$ cat src/rtl/byte_serial_add_ctrl_pkg.sv
// Shared definitions for the byte-serial add sequencer.
//   state_t        : sequencer states (IDLE, RUN, DONE)
//   BYTE_W         : width of one adder slice (8)
//   NBYTES_DEFAULT : default operand width in bytes
//   byte_lo()      : bit index of the LSB of byte k in a wide word
package byte_serial_add_ctrl_pkg;

  typedef enum logic [1:0] {
    IDLE = 2'd0,
    RUN  = 2'd1,
    DONE = 2'd2
  } state_t;

  localparam int BYTE_W         = 8;
  localparam int NBYTES_DEFAULT = 4;

  // Byte k occupies bits [byte_lo(k) +: BYTE_W] of a wide operand.
  function automatic int byte_lo(input int k);
    return k * BYTE_W;
  endfunction

endpackage

$ cat src/rtl/byte_serial_add_ctrl.sv
// Multi-byte adder sequencer: feeds one byte per clock to an external
// 8-bit ripple-carry adder and assembles the wide result.
// Ports:
//   clk, rst_n          clock (rising) / async active-low reset
//   start               request, sampled only in IDLE
//   op_a, op_b, cin     operands and initial carry (latched on accept)
//   add_a, add_b        byte to adder, index 0 = LSB (0 outside RUN)
//   add_cin             carry to adder (0 outside RUN)
//   add_s, add_cout     adder sum (index 0 = LSB) and carry-out
//   sum, cout, ovf      result, final carry, signed overflow (held)
//   busy                high in RUN and DONE
//   done                one-cycle pulse in DONE
// Handshake: start is accepted on the rising edge where the block is IDLE
// and start=1; the result is valid from the done cycle on and stays until
// the next accepted start. start outside IDLE is ignored (no queueing).
module byte_serial_add_ctrl
  import byte_serial_add_ctrl_pkg::*;
#(
  parameter int NBYTES = NBYTES_DEFAULT
) (
  input  logic                       clk,
  input  logic                       rst_n,
  input  logic                       start,
  input  logic [BYTE_W*NBYTES-1:0]   op_a,
  input  logic [BYTE_W*NBYTES-1:0]   op_b,
  input  logic                       cin,
  output logic [0:BYTE_W-1]          add_a,
  output logic [0:BYTE_W-1]          add_b,
  output logic                       add_cin,
  input  logic [0:BYTE_W-1]          add_s,
  input  logic                       add_cout,
  output logic [BYTE_W*NBYTES-1:0]   sum,
  output logic                       cout,
  output logic                       ovf,
  output logic                       busy,
  output logic                       done
);

  localparam int W  = BYTE_W * NBYTES;
  localparam int KW = $clog2(NBYTES);

  state_t          state_r, state_nx;
  logic [KW-1:0]   k_r;
  logic            carry_r;
  logic [W-1:0]    a_lat, b_lat;
  logic [W-1:0]    sum_r;
  logic            cout_r, ovf_r;

  logic            last_byte;
  logic [W-1:0]    a_sh, b_sh;
  logic [7:0]      s_byte;
  logic [W-1:0]    sum_nx;
  int              lo;

  assign last_byte = (k_r == KW'(NBYTES - 1));

  // State register
  always_ff @(posedge clk or negedge rst_n) begin
    if (!rst_n) state_r <= IDLE;
    else        state_r <= state_nx;
  end

  // Next-state logic
  always_comb begin
    state_nx = state_r;
    case (state_r)
      IDLE:    if (start) state_nx = RUN;
      RUN:     if (last_byte) state_nx = DONE;
      DONE:    state_nx = IDLE;
      default: state_nx = IDLE;
    endcase
  end

  // Byte selection and sum merge. The adder ports are bit-ascending
  // ([0:7], index 0 = LSB) so bytes are copied bit by bit rather than by
  // vector assignment, which would reverse the significance.
  always_comb begin
    lo   = byte_lo(int'(k_r));
    a_sh = a_lat >> lo;
    b_sh = b_lat >> lo;
    for (int i = 0; i < BYTE_W; i++) s_byte[i] = add_s[i];
    sum_nx = (sum_r & ~({{(W-8){1'b0}}, 8'hFF} << lo)) |
             ({{(W-8){1'b0}}, s_byte} << lo);
  end

  // Output logic
  always_comb begin
    add_a   = '0;
    add_b   = '0;
    add_cin = 1'b0;
    busy    = (state_r != IDLE);
    done    = (state_r == DONE);
    if (state_r == RUN) begin
      for (int i = 0; i < BYTE_W; i++) begin
        add_a[i] = a_sh[i];
        add_b[i] = b_sh[i];
      end
      add_cin = carry_r;
    end
  end

  // Datapath registers
  always_ff @(posedge clk or negedge rst_n) begin
    if (!rst_n) begin
      k_r     <= '0;
      carry_r <= 1'b0;
      a_lat   <= '0;
      b_lat   <= '0;
      sum_r   <= '0;
      cout_r  <= 1'b0;
      ovf_r   <= 1'b0;
    end else begin
      case (state_r)
        IDLE: begin
          if (start) begin
            a_lat   <= op_a;
            b_lat   <= op_b;
            carry_r <= cin;
            k_r     <= '0;
          end
        end
        RUN: begin
          sum_r   <= sum_nx;
          carry_r <= add_cout;
          k_r     <= k_r + KW'(1);
          // Final byte: its sum MSB is the result MSB, so overflow can be
          // decided here and presented together with cout in DONE.
          if (last_byte) begin
            cout_r <= add_cout;
            ovf_r  <= (a_lat[W-1] == b_lat[W-1]) && (add_s[BYTE_W-1] != a_lat[W-1]);
          end
        end
        default: ;
      endcase
    end
  end

  assign sum  = sum_r;
  assign cout = cout_r;
  assign ovf  = ovf_r;

endmodule

$ cat config.mk
export PLATFORM = asap7
export DESIGN_NAME = byte_serial_add_ctrl
export DESIGN_NICKNAME = d
export VERILOG_FILES = /design/src/rtl/byte_serial_add_ctrl_pkg.sv /design/src/rtl/byte_serial_add_ctrl.sv
export SDC_FILE = /design/constraint.sdc
export NUM_CORES = 1
export LEC_CHECK = 0
export ABC_AREA = 1
export ABC_CLOCK_PERIOD_IN_PS = 409
export BUFFER_PORTS_ARGS = -buffer_cell BUFx2_ASAP7_75t_R
export CAP_MARGIN = 10
export CORE_ASPECT_RATIO = 0.75
export CORE_MARGIN = 1
export CORE_UTILIZATION = 40
export CORNER = WC
export DETAILED_ROUTE_END_ITERATION = 10
export SYNTH_ARGS = -nofsm -noshare
export SYNTH_HDL_FRONTEND = slang
export SYNTH_SLANG_ARGS = --single-unit
$ cat constraint.sdc
# times in ps, capacitances in fF
create_clock -name clk -period 409 [get_ports clk]
set_clock_uncertainty 15 [all_clocks]
set_input_delay 61.35 -clock clk [delete_from_list [all_inputs] [get_ports clk]]
set_output_delay 61.35 -clock clk [all_outputs]
set_load 2 [all_outputs]
==> results of run 1 <==
worst max path at each step:
| stage | startpoint | to | slack (ps) | depth (start not counted) |
|---|---|---|---|---|
| after floorplan | state_r[0]$_DFFE_PN0P_ | add_a[1] | 27 | 5 |
| after global placement | k_r[0]$_DFFE_PN0P_ | add_b[4] | 5 | 5 |
| after detailed placement | k_r[0]$_DFFE_PN0P_ | add_b[4] | 2 | 5 |
| after CTS | k_r[0]$_DFFE_PN0P_ | add_b[1] | -77 | 6 |
| after global routing | k_r[0]$_DFFE_PN0P_ | add_b[2] | -96 | 6 |
| final | k_r[0]$_DFFE_PN0P_ | add_b[2] | -77 | 6 |
layout make-up:
class	instances	area [sq um]	share of cell area [%]
multi-input combinational	386	42.8	34.2
sequential	103	39.0	31.2
timing repair buffer	316	26.2	20.9
inverter	170	7.55	6.04
tie	103	4.51	3.60
tap	96	2.80	2.24
clock buffer	10	1.12	0.898
clock inverter	6	1.08	0.863
power breakdown:
group	internal [mW]	leakage [nW]	switching, mW	total [mW]
combinational	0.389	922	0.553	0.942
clock	0.0486	31.6	0.0890	0.138
sequential	0.397	239	0.0959	0.493
layer usage:
layer	track usage (%)	part of all wire, %	up-vias
M7	0	0	-
M6	0	0	0
M5	2.38	3.7	0
M4	2.36	6.3	91
M3	16.5	45	342
M2	23.2	45	3826
M1	-	-	2784
sequential cells by signal, indices dropped and copies added, names as in the netlist:
signal   flops
k_r          2
a_lat       32
cout         1
sum         32
carry_r      1
b_lat       32
ovf          1
state_r      2
kinds of logic after synthesis:
group,count (synthesis)
buffers and inverters,212
and+or+nand+nor,170
other,1
AOI/OAI and AO/OA,216
DFF,103
through the flow:
stage	cell area [sq um]	hold WS [ps]	setup slack [ps]	total power, mW	TNS [ps]
6_report	125	6.68	-76.7	1.57	-1187
5_1_grt	125	0.586	-96.0	1.64	-1557
4_1_cts	123	0.0792	-77.1	1.55	-1159
3_5_place_dp	109	78.0	1.98	1.34	0
3_3_place_gp	109	77.7	4.52	1.34	0
2_1_floorplan	97.1	18.1	27.0	1.18	0
layout by cell type (no fill, tap or decap), types with 3 or more instances in the layout:
cell type / Yosys / layout
BUFx3: 12 / 18
NOR2x2: 3 / 21
AO21x1: 34 / 34
NAND2x1: 33 / 32
OAI21x1: 163 / 163
INVx1: 166 / 166
AND2x2: 17 / 17
DFFASRHQNx1: 103 / 103
BUFx2: 17 / 265
TIEHIx1: 1 / 103
INVx3: 2 / 3
AOI21x1: 19 / 19
BUFx6f: 9 / 24
BUFx4: 0 / 10
NOR2x1: 75 / 57
NAND2x2: 41 / 42
BUFx12f: 2 / 5
what timing repair did:
| item | CTS | global route |
|---|---|---|
| setup buffers | 10 | 1 |
| endpoints found under the hold margin | 105 | 24 |
| cloned | 2 | 2 |
| endpoints found under the setup margin | 18 | 48 |
| hold buffers | 136 | 5 |
| pin swaps | 4 | 11 |
worst reg2reg max path, stage delays in order (launching register included):
cell,delay (ps)
DFFASRHQNx1,119
INVx3,45
BUFx12f,44
BUFx2,34
NOR2x1,41
AO21x1,59
NAND2x2,17
==> run_results.csv, run 1 <==
group,metric,value,unit
status,outcome,"finished, violations left",
status,violations,"negative setup slack",
grt,track_usage,9.06,%
worst_hold_path,whs_endpoint,"sum[2]$_DFFE_PN0P_",
timing,rsz0062_at_grt,"yes",
floorplan,core,227,sq um
cts,numClockSinks,103,
timing,worstMarginPinSlew,128,ps
route,wl_m4,137,um
synthesis,synth_xor_area_share,0,%
cells_and_area,fillers,1286,
setup_path,critical-path-max-stage-delay,119,ps
cells_and_area,nets,1166,
route,first_iter_violations,94,
setup_path,cp_top_family,"flip-flops",
synthesis,yosys.area_share.simple,18.9,%
setup_path,cp_max_fo,7,
synthesis,synth_common_cells,"INVx1 (166), OAI21x1 (163), DFFASRHQNx1 (103)",
route,drc,0,
cts,ctsLongestPathBuffers,2,
floorplan,die_x,19.6,um
timing,period_minus_slack,486,ps
synthesis,syn_area_per_cell,0.132,sq um
synthesis,synth_top_flop_cell,"DFFASRHQNx1",
power,power_density,12600,nW/um^2
floorplan,rows,48,
setup_path,rr_worst_depth,6,
cells_and_area,area_growth_syn_to_layout,35.0,%
setup_path,cp_num_buf_inv,3,
setup_path,cp-end-kind,"output pin",
cts,cts_buffers,9,
cts,cts_tree,"done",
synthesis,synth-seq-area-share,42.1,%
synthesis,yosys-top-cells-area,"DFFASRHQNx1 (42%), OAI21x1 (21%), INVx1 (7.8%), NOR2x1 (7.1%), NAND2x2 (6.4%)",
route,viasPerCell,5.92,
floorplan,io_pins,130,
timing,fin_crit_sh,119,%
route,dr.pass1.iters,6,
timing,setup_viol,18,
cts,clock-root-buffer,"BUFx4",
synthesis,synth.most_common_cell,"INVx1",
route,routedLengthm2,984,um
setup_path,reg2reg_to,"sum[23]$_DFFE_PN0P_",
worst_hold_path,hold_path_class,"in -> reg",
cells_and_area,final_core_util,55.0,%
synthesis,synth_warnings,1,
setup_path,rrSetupSlack,4,ps
synthesis,synth-compound-area-share,26.1,%
grt,grt_max_degree,38,
timing,hold_viol_final,0,
cts,htreeDepth,3,
cells_and_area,layout-drive-gt1-share,38.0,%
floorplan,dieHeight,15.2,um
route,drtAntennaViolNets,0,
synthesis,syn-cell-area,92.7,sq um
worst_hold_path,whs_path_depth,4,
power,ir_drop,3920,uV
grt,overflow,0,
placement,dp_hpwl,1560,um
synthesis,synth_cells,702,
cts,clk_pin_slew_worst_paths,51,ps
synthesis,synth_comb_area_leader,"compound AO/OA/AOI/OAI gates",
route,drt-total-wl,2180,um
setup_path,slowest_stage,"DFFASRHQNx1",
cells_and_area,antenna_cells,0,
timing,slew_headroom,60.0,%
placement,placed_cells_incl_taps,1020,
grt,grt_pass1_vias,6619,
route,dr_total_vias,7043,
synthesis,async_reset_ff_share,100,%
route,wire_per_inst,1.83,um
setup_path,r2r_start,"k_r[0]$_DFFE_PN0P_",
power,p_leak,1190,nW
setup_path,crit_required,333,ps
floorplan,dieArea,297,sq um
timing,fmax,2060,MHz
setup_path,setup.worst_path.class,"reg -> out",
synthesis,synthAdderAreaFrac,0,%
setup_path,worstPathCellList,"INVx3 -> BUFx12f -> NOR2x1 -> OAI21x1 -> AOI21x1 -> BUFx3",
synthesis,synth_cell_types,19,
flow_run,cap_viol_max_count,0,
worst_hold_path,worstHoldStart,"add_s[2]",
floorplan,start_util,40.7,%
cts,insertion_delay,102,ps
timing,worst_slack,-76.7,ps
route,dr_wl_m3,973,um
placement,io_buffers,129,
synthesis,synth.largest_area_cell,"DFFASRHQNx1",
timing,maxSlewViolCount,0,
grt,grt_pass1_wl,3390,um
synthesis,yosys.area.top_type_share,42.1,%
placement,gp_congestion,0.568,
setup_path,startpoint_type,"register",
cells_and_area,instances_no_fill,1190,
setup_path,critPathArrivalTime,409,ps
synthesis,ys_ff_latch,103,
Note: power is estimated with default switching activity, not from simulation.
==> run 2, diff against run 1 <==
==> constraint.sdc (replaced) <==
# times in ps, capacitances in fF
create_clock -name clk -period 409 [get_ports clk]
set_clock_uncertainty 15 [all_clocks]
set_input_delay 61.35 -clock clk [delete_from_list [all_inputs] [get_ports clk]]
set_output_delay 61.35 -clock clk [all_outputs]
set_load 1 [all_outputs]
==> run 2 against run 1 <==
The flow still finishes with violations (negative setup slack). Clock power barely moved. Final cell count rose by 0.17%. Sequential share of layout area up 0.24 points. Setup slack improved by 7.3 ps.
==> run_results.csv, run 2 (same netlist as run 1, synthesis figures left out) <==
group,metric,value,unit
status,outcome,"finished, violations left",
status,violations,"negative setup slack",
cts,insertion_delay,99,ps
setup_path,reg2reg_to,"sum[22]$_DFFE_PN0P_",
placement,gp_congestion,0.541,
timing,maxSlewViolCount,0,
power,power_density,12400,nW/um^2
route,drt-total-wl,2150,um
setup_path,setup.worst_path.class,"reg -> out",
cts,clk_pin_slew_worst_paths,49,ps
floorplan,start_util,40.7,%
cells_and_area,layout_commonest_cell,"BUFx2",
placement,dp_hpwl,1520,um
cells_and_area,regArea,39.0,sq um
grt,m4_usage,2.27,%
route,first_iter_violations,77,
timing,setup_viol,21,
power,seqPwrFrac,31.6,%
route,viasPerCell,5.89,
grt,m2_usage,23.7,%
route,drtAntennaViolNets,0,
cells_and_area,multi_input_area,42.2,sq um
timing,hold_viol_final,0,
setup_path,startpoint,"k_r[0]$_DFFE_PN0P_",
floorplan,rows,48,
cells_and_area,layout-drive-gt1-share,37.3,%
power,comb_power_share,59.3,%
setup_path,r2r_start,"k_r[0]$_DFFE_PN0P_",
worst_hold_path,hold_path_class,"in -> reg",
grt,use_m3,16.2,%
power,ir_drop,3760,uV
grt,grt_max_degree,37,
grt,grt_pass1_wl,3420,um
floorplan,die_x,19.6,um
placement,io_buffers,129,
setup_path,critPathCapture,"add_a[1]",
timing,fin_crit_sh,117,%
timing,worst_slack,-69.4,ps
grt,overflow,0,
floorplan,dieArea,297,sq um
cells_and_area,fillers,1306,
floorplan,core,227,sq um
power,p_leak,1180,nW
flow_run,cap_viol_max_count,0,
setup_path,cp-end-kind,"output pin",
setup_path,slowest_stage,"DFFASRHQNx1",
setup_path,critPathArrivalTime,402,ps
setup_path,startpoint_type,"register",
timing,rsz0062_at_grt,"yes",
power,clkPwrFrac,9.1,%
timing,slew_headroom,38.6,%
cts,numClockSinks,103,
cts,cts_buffers,9,
timing,fmax,2090,MHz
cts,cts_tree,"done",
route,dr.pass1.iters,3,
cts,htreeDepth,3,
setup_path,cp_max_fo,8,
grt,busiest_layer,"M2",
cells_and_area,final_core_util,54.6,%
cells_and_area,nets,1168,
floorplan,io_pins,130,
route,dr_total_vias,7023,
cells_and_area,area_growth_syn_to_layout,33.9,%
power,power.internal,834,uW
setup_path,crit_required,333,ps
route,drc,0,
placement,dp_slack,1.15,ps
setup_path,rrSetupSlack,-2,ps
power,switching_share,45.7,%
setup_path,rr_worst_depth,6,
timing,finalSetupTns,-1088,ps
cells_and_area,antenna_cells,0,
power,power_switching,703,uW
cts,clock-root-buffer,"BUFx4",
timing,period_minus_slack,478,ps
grt,grt_pass1_vias,6619,
cts,ctsLongestPathBuffers,2,
grt,track_usage,9.10,%
setup_path,worstPathCellList,"BUFx6f -> BUFx12f -> NOR2x1 -> OAI21x1 -> AOI21x1 -> BUFx2",
route,wire_per_inst,1.80,um
timing,worstMarginPinSlew,197,ps
floorplan,dieHeight,15.2,um
setup_path,critical-path-max-stage-delay,118,ps
cells_and_area,mostFrequentLayoutCells,"BUFx2 (269), INVx1 (165), OAI21x1 (163), DFFASRHQNx1 (103), TIEHIx1 (103)",
-- run 2: changes by cell type in the layout (fill, tap and decap cells not counted), moves of 2 or more --
cell | previous run | this run
INVx3 | 3 | 1
BUFx2 | 265 | 269
NOR2x1 | 57 | 67
BUFx5 | 2 | 4
BUFx6f | 24 | 16
NOR2x2 | 21 | 11
-- run 2: cell type report --
type                    instances  area share (%)
multi-input cells             386            34.0
inverters                     170            6.11
repair buffers                318            21.0
clock buffers                  11            1.05
clock inverters                 5           0.470
well taps                      96            2.26
tie cells                     103            3.63
flip-flops and latches        103            31.5
-- run 2: metal layers --
metal | vias up | wire length (um)
M1 | 2788 | -
M2 | 3809 | 964
M3 | 336 | 947
M4 | 90 | 152
M5 | 0 | 82
M6 | 0 | 0
M7 | - | 0
-- run 2: power by group through the flow --
stage / logic (mW) / clock network (mW) / registers, mW
5_1_grt: 0.963 / 0.150 / 0.493
4_1_cts: 0.900 / 0.144 / 0.484
3_5_place_dp: 0.821 / 0 / 0.489
6_report: 0.912 / 0.141 / 0.486
2_1_floorplan: 0.679 / 0 / 0.471
3_3_place_gp: 0.817 / 0 / 0.491
-- run 2: worst min-delay path by stage --
stage	slack, ps	to	cells after the start	start
2_1_floorplan	18	a_lat[0]$_DFFE_PN0P_	0	rst_n
3_3_place_gp	77	sum[9]$_DFFE_PN0P_	1	rst_n
3_5_place_dp	76	sum[9]$_DFFE_PN0P_	1	rst_n
4_1_cts	3	cout$_DFFE_PN0P_	4	add_cout
5_1_grt	0.2	sum[13]$_DFFE_PN0P_	4	add_s[5]
6_report	8	sum[13]$_DFFE_PN0P_	4	add_s[5]
-- run 2: critical path, delay by kind of cell, from the launching register on --
| family | cells | cell delay [ps] |
|---|---|---|
| AO/OA/AOI/OAI | 2 | 44 |
| buffers and inverters | 3 | 116 |
| flip-flops | 1 | 118 |
| AND/OR/NAND/NOR | 1 | 20 |
-- run 2: timing repair --
| action | CTS | global route |
|---|---|---|
| endpoints found under the hold margin | 96 | 3 |
| cloned | 5 | 0 |
| hold buffers | 136 | 3 |
| gates resized for setup | 47 | 15 |
| pin swaps | 4 | 6 |
| setup buffers | 12 | 4 |
| setup endpoints to repair | 33 | 37 |
-- run 2: through the flow --
step                      instance area [sq um]  std cells  total power, mW  hold WS, ps
after floorplan                            97.1        804             1.15         18.1
after global placement                      109       1018             1.31         76.6
after detailed placement                    109       1018             1.31         76.0
after CTS                                   123       1186             1.53         2.54
after global routing                        124       1192             1.61        0.202
final                                       124       1192             1.54         8.42
==> run 3, diff against run 2 <==
--- a/config.mk
+++ b/config.mk
@@ -6,9 +6,9 @@
 export NUM_CORES = 1
 export LEC_CHECK = 0
 export ABC_AREA = 1
-export ABC_CLOCK_PERIOD_IN_PS = 409
+export ABC_CLOCK_PERIOD_IN_PS = 510
 export BUFFER_PORTS_ARGS = -buffer_cell BUFx2_ASAP7_75t_R
-export CAP_MARGIN = 10
+export CAP_MARGIN = 25
 export CORE_ASPECT_RATIO = 0.75
 export CORE_MARGIN = 1
 export CORE_UTILIZATION = 40
==> constraint.sdc (replaced) <==
# times in ps, capacitances in fF
create_clock -name clk -period 510 [get_ports clk]
set_clock_uncertainty 15 [all_clocks]
set_input_delay 76.5 -clock clk [delete_from_list [all_inputs] [get_ports clk]]
set_output_delay 76.5 -clock clk [all_outputs]
set_load 1 [all_outputs]
==> run 3 against run 2 <==
The run now ends clean. Core utilization down 1.9 points. Sequential power down 20%. Global-route usage down 0.13 points. Die area unchanged. Setup slack better by 76 ps. Flip-flop and latch count unchanged. Combinational power down 22%. Via count down 1.5%. Clock power down 23%. Largest power group unchanged.
==> run_results.csv, run 3 (same netlist as run 1, synthesis figures left out) <==
group,metric,value,unit
placement,gp_congestion,0.544,
floorplan,core,227,sq um
grt,grt_pass1_wl,3370,um
status,outcome,"finished, final reports clean",
cts,clk_pin_slew_worst_paths,51,ps
setup_path,reg2reg_to,"sum[2]$_DFFE_PN0P_",
timing,hold_viol_final,0,
floorplan,dieArea,297,sq um
timing,worst_slack,6.40,ps
timing,rsz0062_at_grt,"yes",
timing,finalSetupTns,0,ps
cts,cts_buffers,9,
route,dr_wl_m3,965,um
route,dr_total_vias,6916,
route,drc,0,
route,drt-total-wl,2190,um
timing,setup_viol,0,
setup_path,worstPathCellList,"BUFx3 -> BUFx6f -> BUFx12f -> NOR2x1 -> OAI21x1 -> AOI21x1 -> BUFx3",
floorplan,die_x,19.6,um
cells_and_area,mostFrequentLayoutCells,"BUFx2 (227), INVx1 (166), OAI21x1 (163), DFFASRHQNx1 (103), TIEHIx1 (103)",
setup_path,rr_worst_depth,6,
floorplan,rows,48,
timing,fin_crit_sh,98.7,%
floorplan,dieHeight,15.2,um
cts,ctsLongestPathBuffers,2,
setup_path,critical-path-max-stage-delay,105,ps
cells_and_area,layout-drive-gt1-share,34.1,%
setup_path,startpoint_type,"register",
cts,numClockSinks,103,
grt,overflow,0,
worst_hold_path,whs_path_depth,4,
setup_path,critPathArrivalTime,412,ps
worst_hold_path,whs_endpoint,"b_lat[2]$_DFFE_PN0P_",
route,dr.pass1.iters,3,
setup_path,setup.worst_path.class,"reg -> out",
route,routedLengthm2,993,um
timing,period_minus_slack,504,ps
route,first_iter_violations,93,
setup_path,rrSetupSlack,85,ps
power,p_leak,1110,nW
route,wire_per_inst,1.92,um
power,total_power,1.21,mW
setup_path,slowest_stage,"DFFASRHQNx1",
grt,track_usage,8.97,%
setup_path,cp-end-kind,"output pin",
cells_and_area,multi_input_area,42.2,sq um
floorplan,io_pins,130,
route,viasPerCell,6.06,
floorplan,start_util,40.7,%
cells_and_area,regArea,39.0,sq um
grt,grt_pass1_vias,6387,
route,wl_m4,148,um
placement,dp_slack,40.2,ps
grt,grt_max_degree,48,
power,power_density,10100,nW/um^2
setup_path,crit_required,419,ps
setup_path,crit_top_cell,"BUFx3",
power,ir_drop,3490,uV
timing,slew_headroom,29.8,%
timing,fmax,1990,MHz
worst_hold_path,worstHoldStart,"op_b[2]",
placement,io_buffers,129,
cts,insertion_delay,101,ps
timing,hold-worst-slack,6.86,ps
worst_hold_path,hold_path_class,"in -> reg",
placement,dp_hpwl,1500,um
setup_path,r2r_start,"state_r[0]$_DFFE_PN0P_",
route,drtAntennaViolNets,0,
cells_and_area,antenna_cells,0,
timing,worstMarginPinSlew,225,ps
cts,clock-root-buffer,"BUFx4",
setup_path,cp_max_fo,11,
cells_and_area,layout_commonest_cell,"BUFx2",
cells_and_area,area_growth_syn_to_layout,29.2,%
cts,htreeDepth,3,
flow_run,cap_viol_max_count,0,
route,top_layer,"M5",
timing,maxSlewViolCount,0,
cells_and_area,fillers,1283,
cells_and_area,nets,1117,
cts,cts_tree,"done",
==> run 3: changes by cell type in the layout (fill, tap and decap cells not counted), moves of 2 or more <==
cell    change
BUFx6f     -10
BUFx2      -42
BUFx4f      -2
BUFx4       +2
INVx3       +2
==> run 3: worst max path at each step <==
| stage | from | slack (ps) | endpoint |
|---|---|---|---|
| after floorplan | state_r[0]$_DFFE_PN0P_ | 120 | add_a[1] |
| after CTS | k_r[0]$_DFFE_PN0P_ | -5 | add_b[6] |
| final | k_r[0]$_DFFE_PN0P_ | 6 | add_a[6] |
| after global routing | k_r[0]$_DFFE_PN0P_ | -16 | add_b[3] |
| after global placement | k_r[0]$_DFFE_PN0P_ | 47 | sum[10]$_DFFE_PN0P_ |
| after detailed placement | k_r[0]$_DFFE_PN0P_ | 40 | sum[12]$_DFFE_PN0P_ |
==> run 3: what timing repair did <==
action | 4_1_cts | 5_1_grt
pin swaps | 1 | 8
setup buffers | 3 | 12
resized for setup | 9 | 44
endpoints found under the setup margin | 16 | 17
gates cloned | 0 | 6
hold buffers | 85 | 15
hold endpoints to repair | 109 | 15
==> run 3: per-stage QoR <==
step                area (sq um)  instances  utilization (%)
global route                 120       1141             52.6
CTS                          115       1108             50.7
floorplan                   97.1        804                -
global placement             107       1004             47.0
finish                       120       1141             52.6
detailed placement           107       1004             47.0
==> run 3: area by class of cell <==
class	count	share of cell area, %
tap	96	2.34
sequential	103	32.6
clock buffer	11	1.08
multi-input combinational	386	35.2
inverter	170	6.34
timing repair buffer	267	18.2
tie	103	3.76
clock inverter	5	0.402
==> run 3: worst max-delay path, delay by kind of cell, from the launching register on <==
family	cells	cell delay, ps
simple gates	1	20
compound gates	2	43
buf+inv	4	137
flops	1	105
==> run 3: power breakdown <==
group	switching [mW]	total (mW)	internal, mW	leakage [nW]
combinational	0.418	0.714	0.295	840
sequential	0.0703	0.389	0.318	239
clock	0.0671	0.109	0.0414	30.5
==> run 3: routing by layer <==
| metal | track usage [%] | up-vias |
|---|---|---|
| M1 | - | 2686 |
| M2 | 24.0 | 3803 |
| M3 | 15.6 | 335 |
| M4 | 2.14 | 92 |
| M5 | 2.47 | 0 |
| M6 | 0 | 0 |
| M7 | 0 | - |
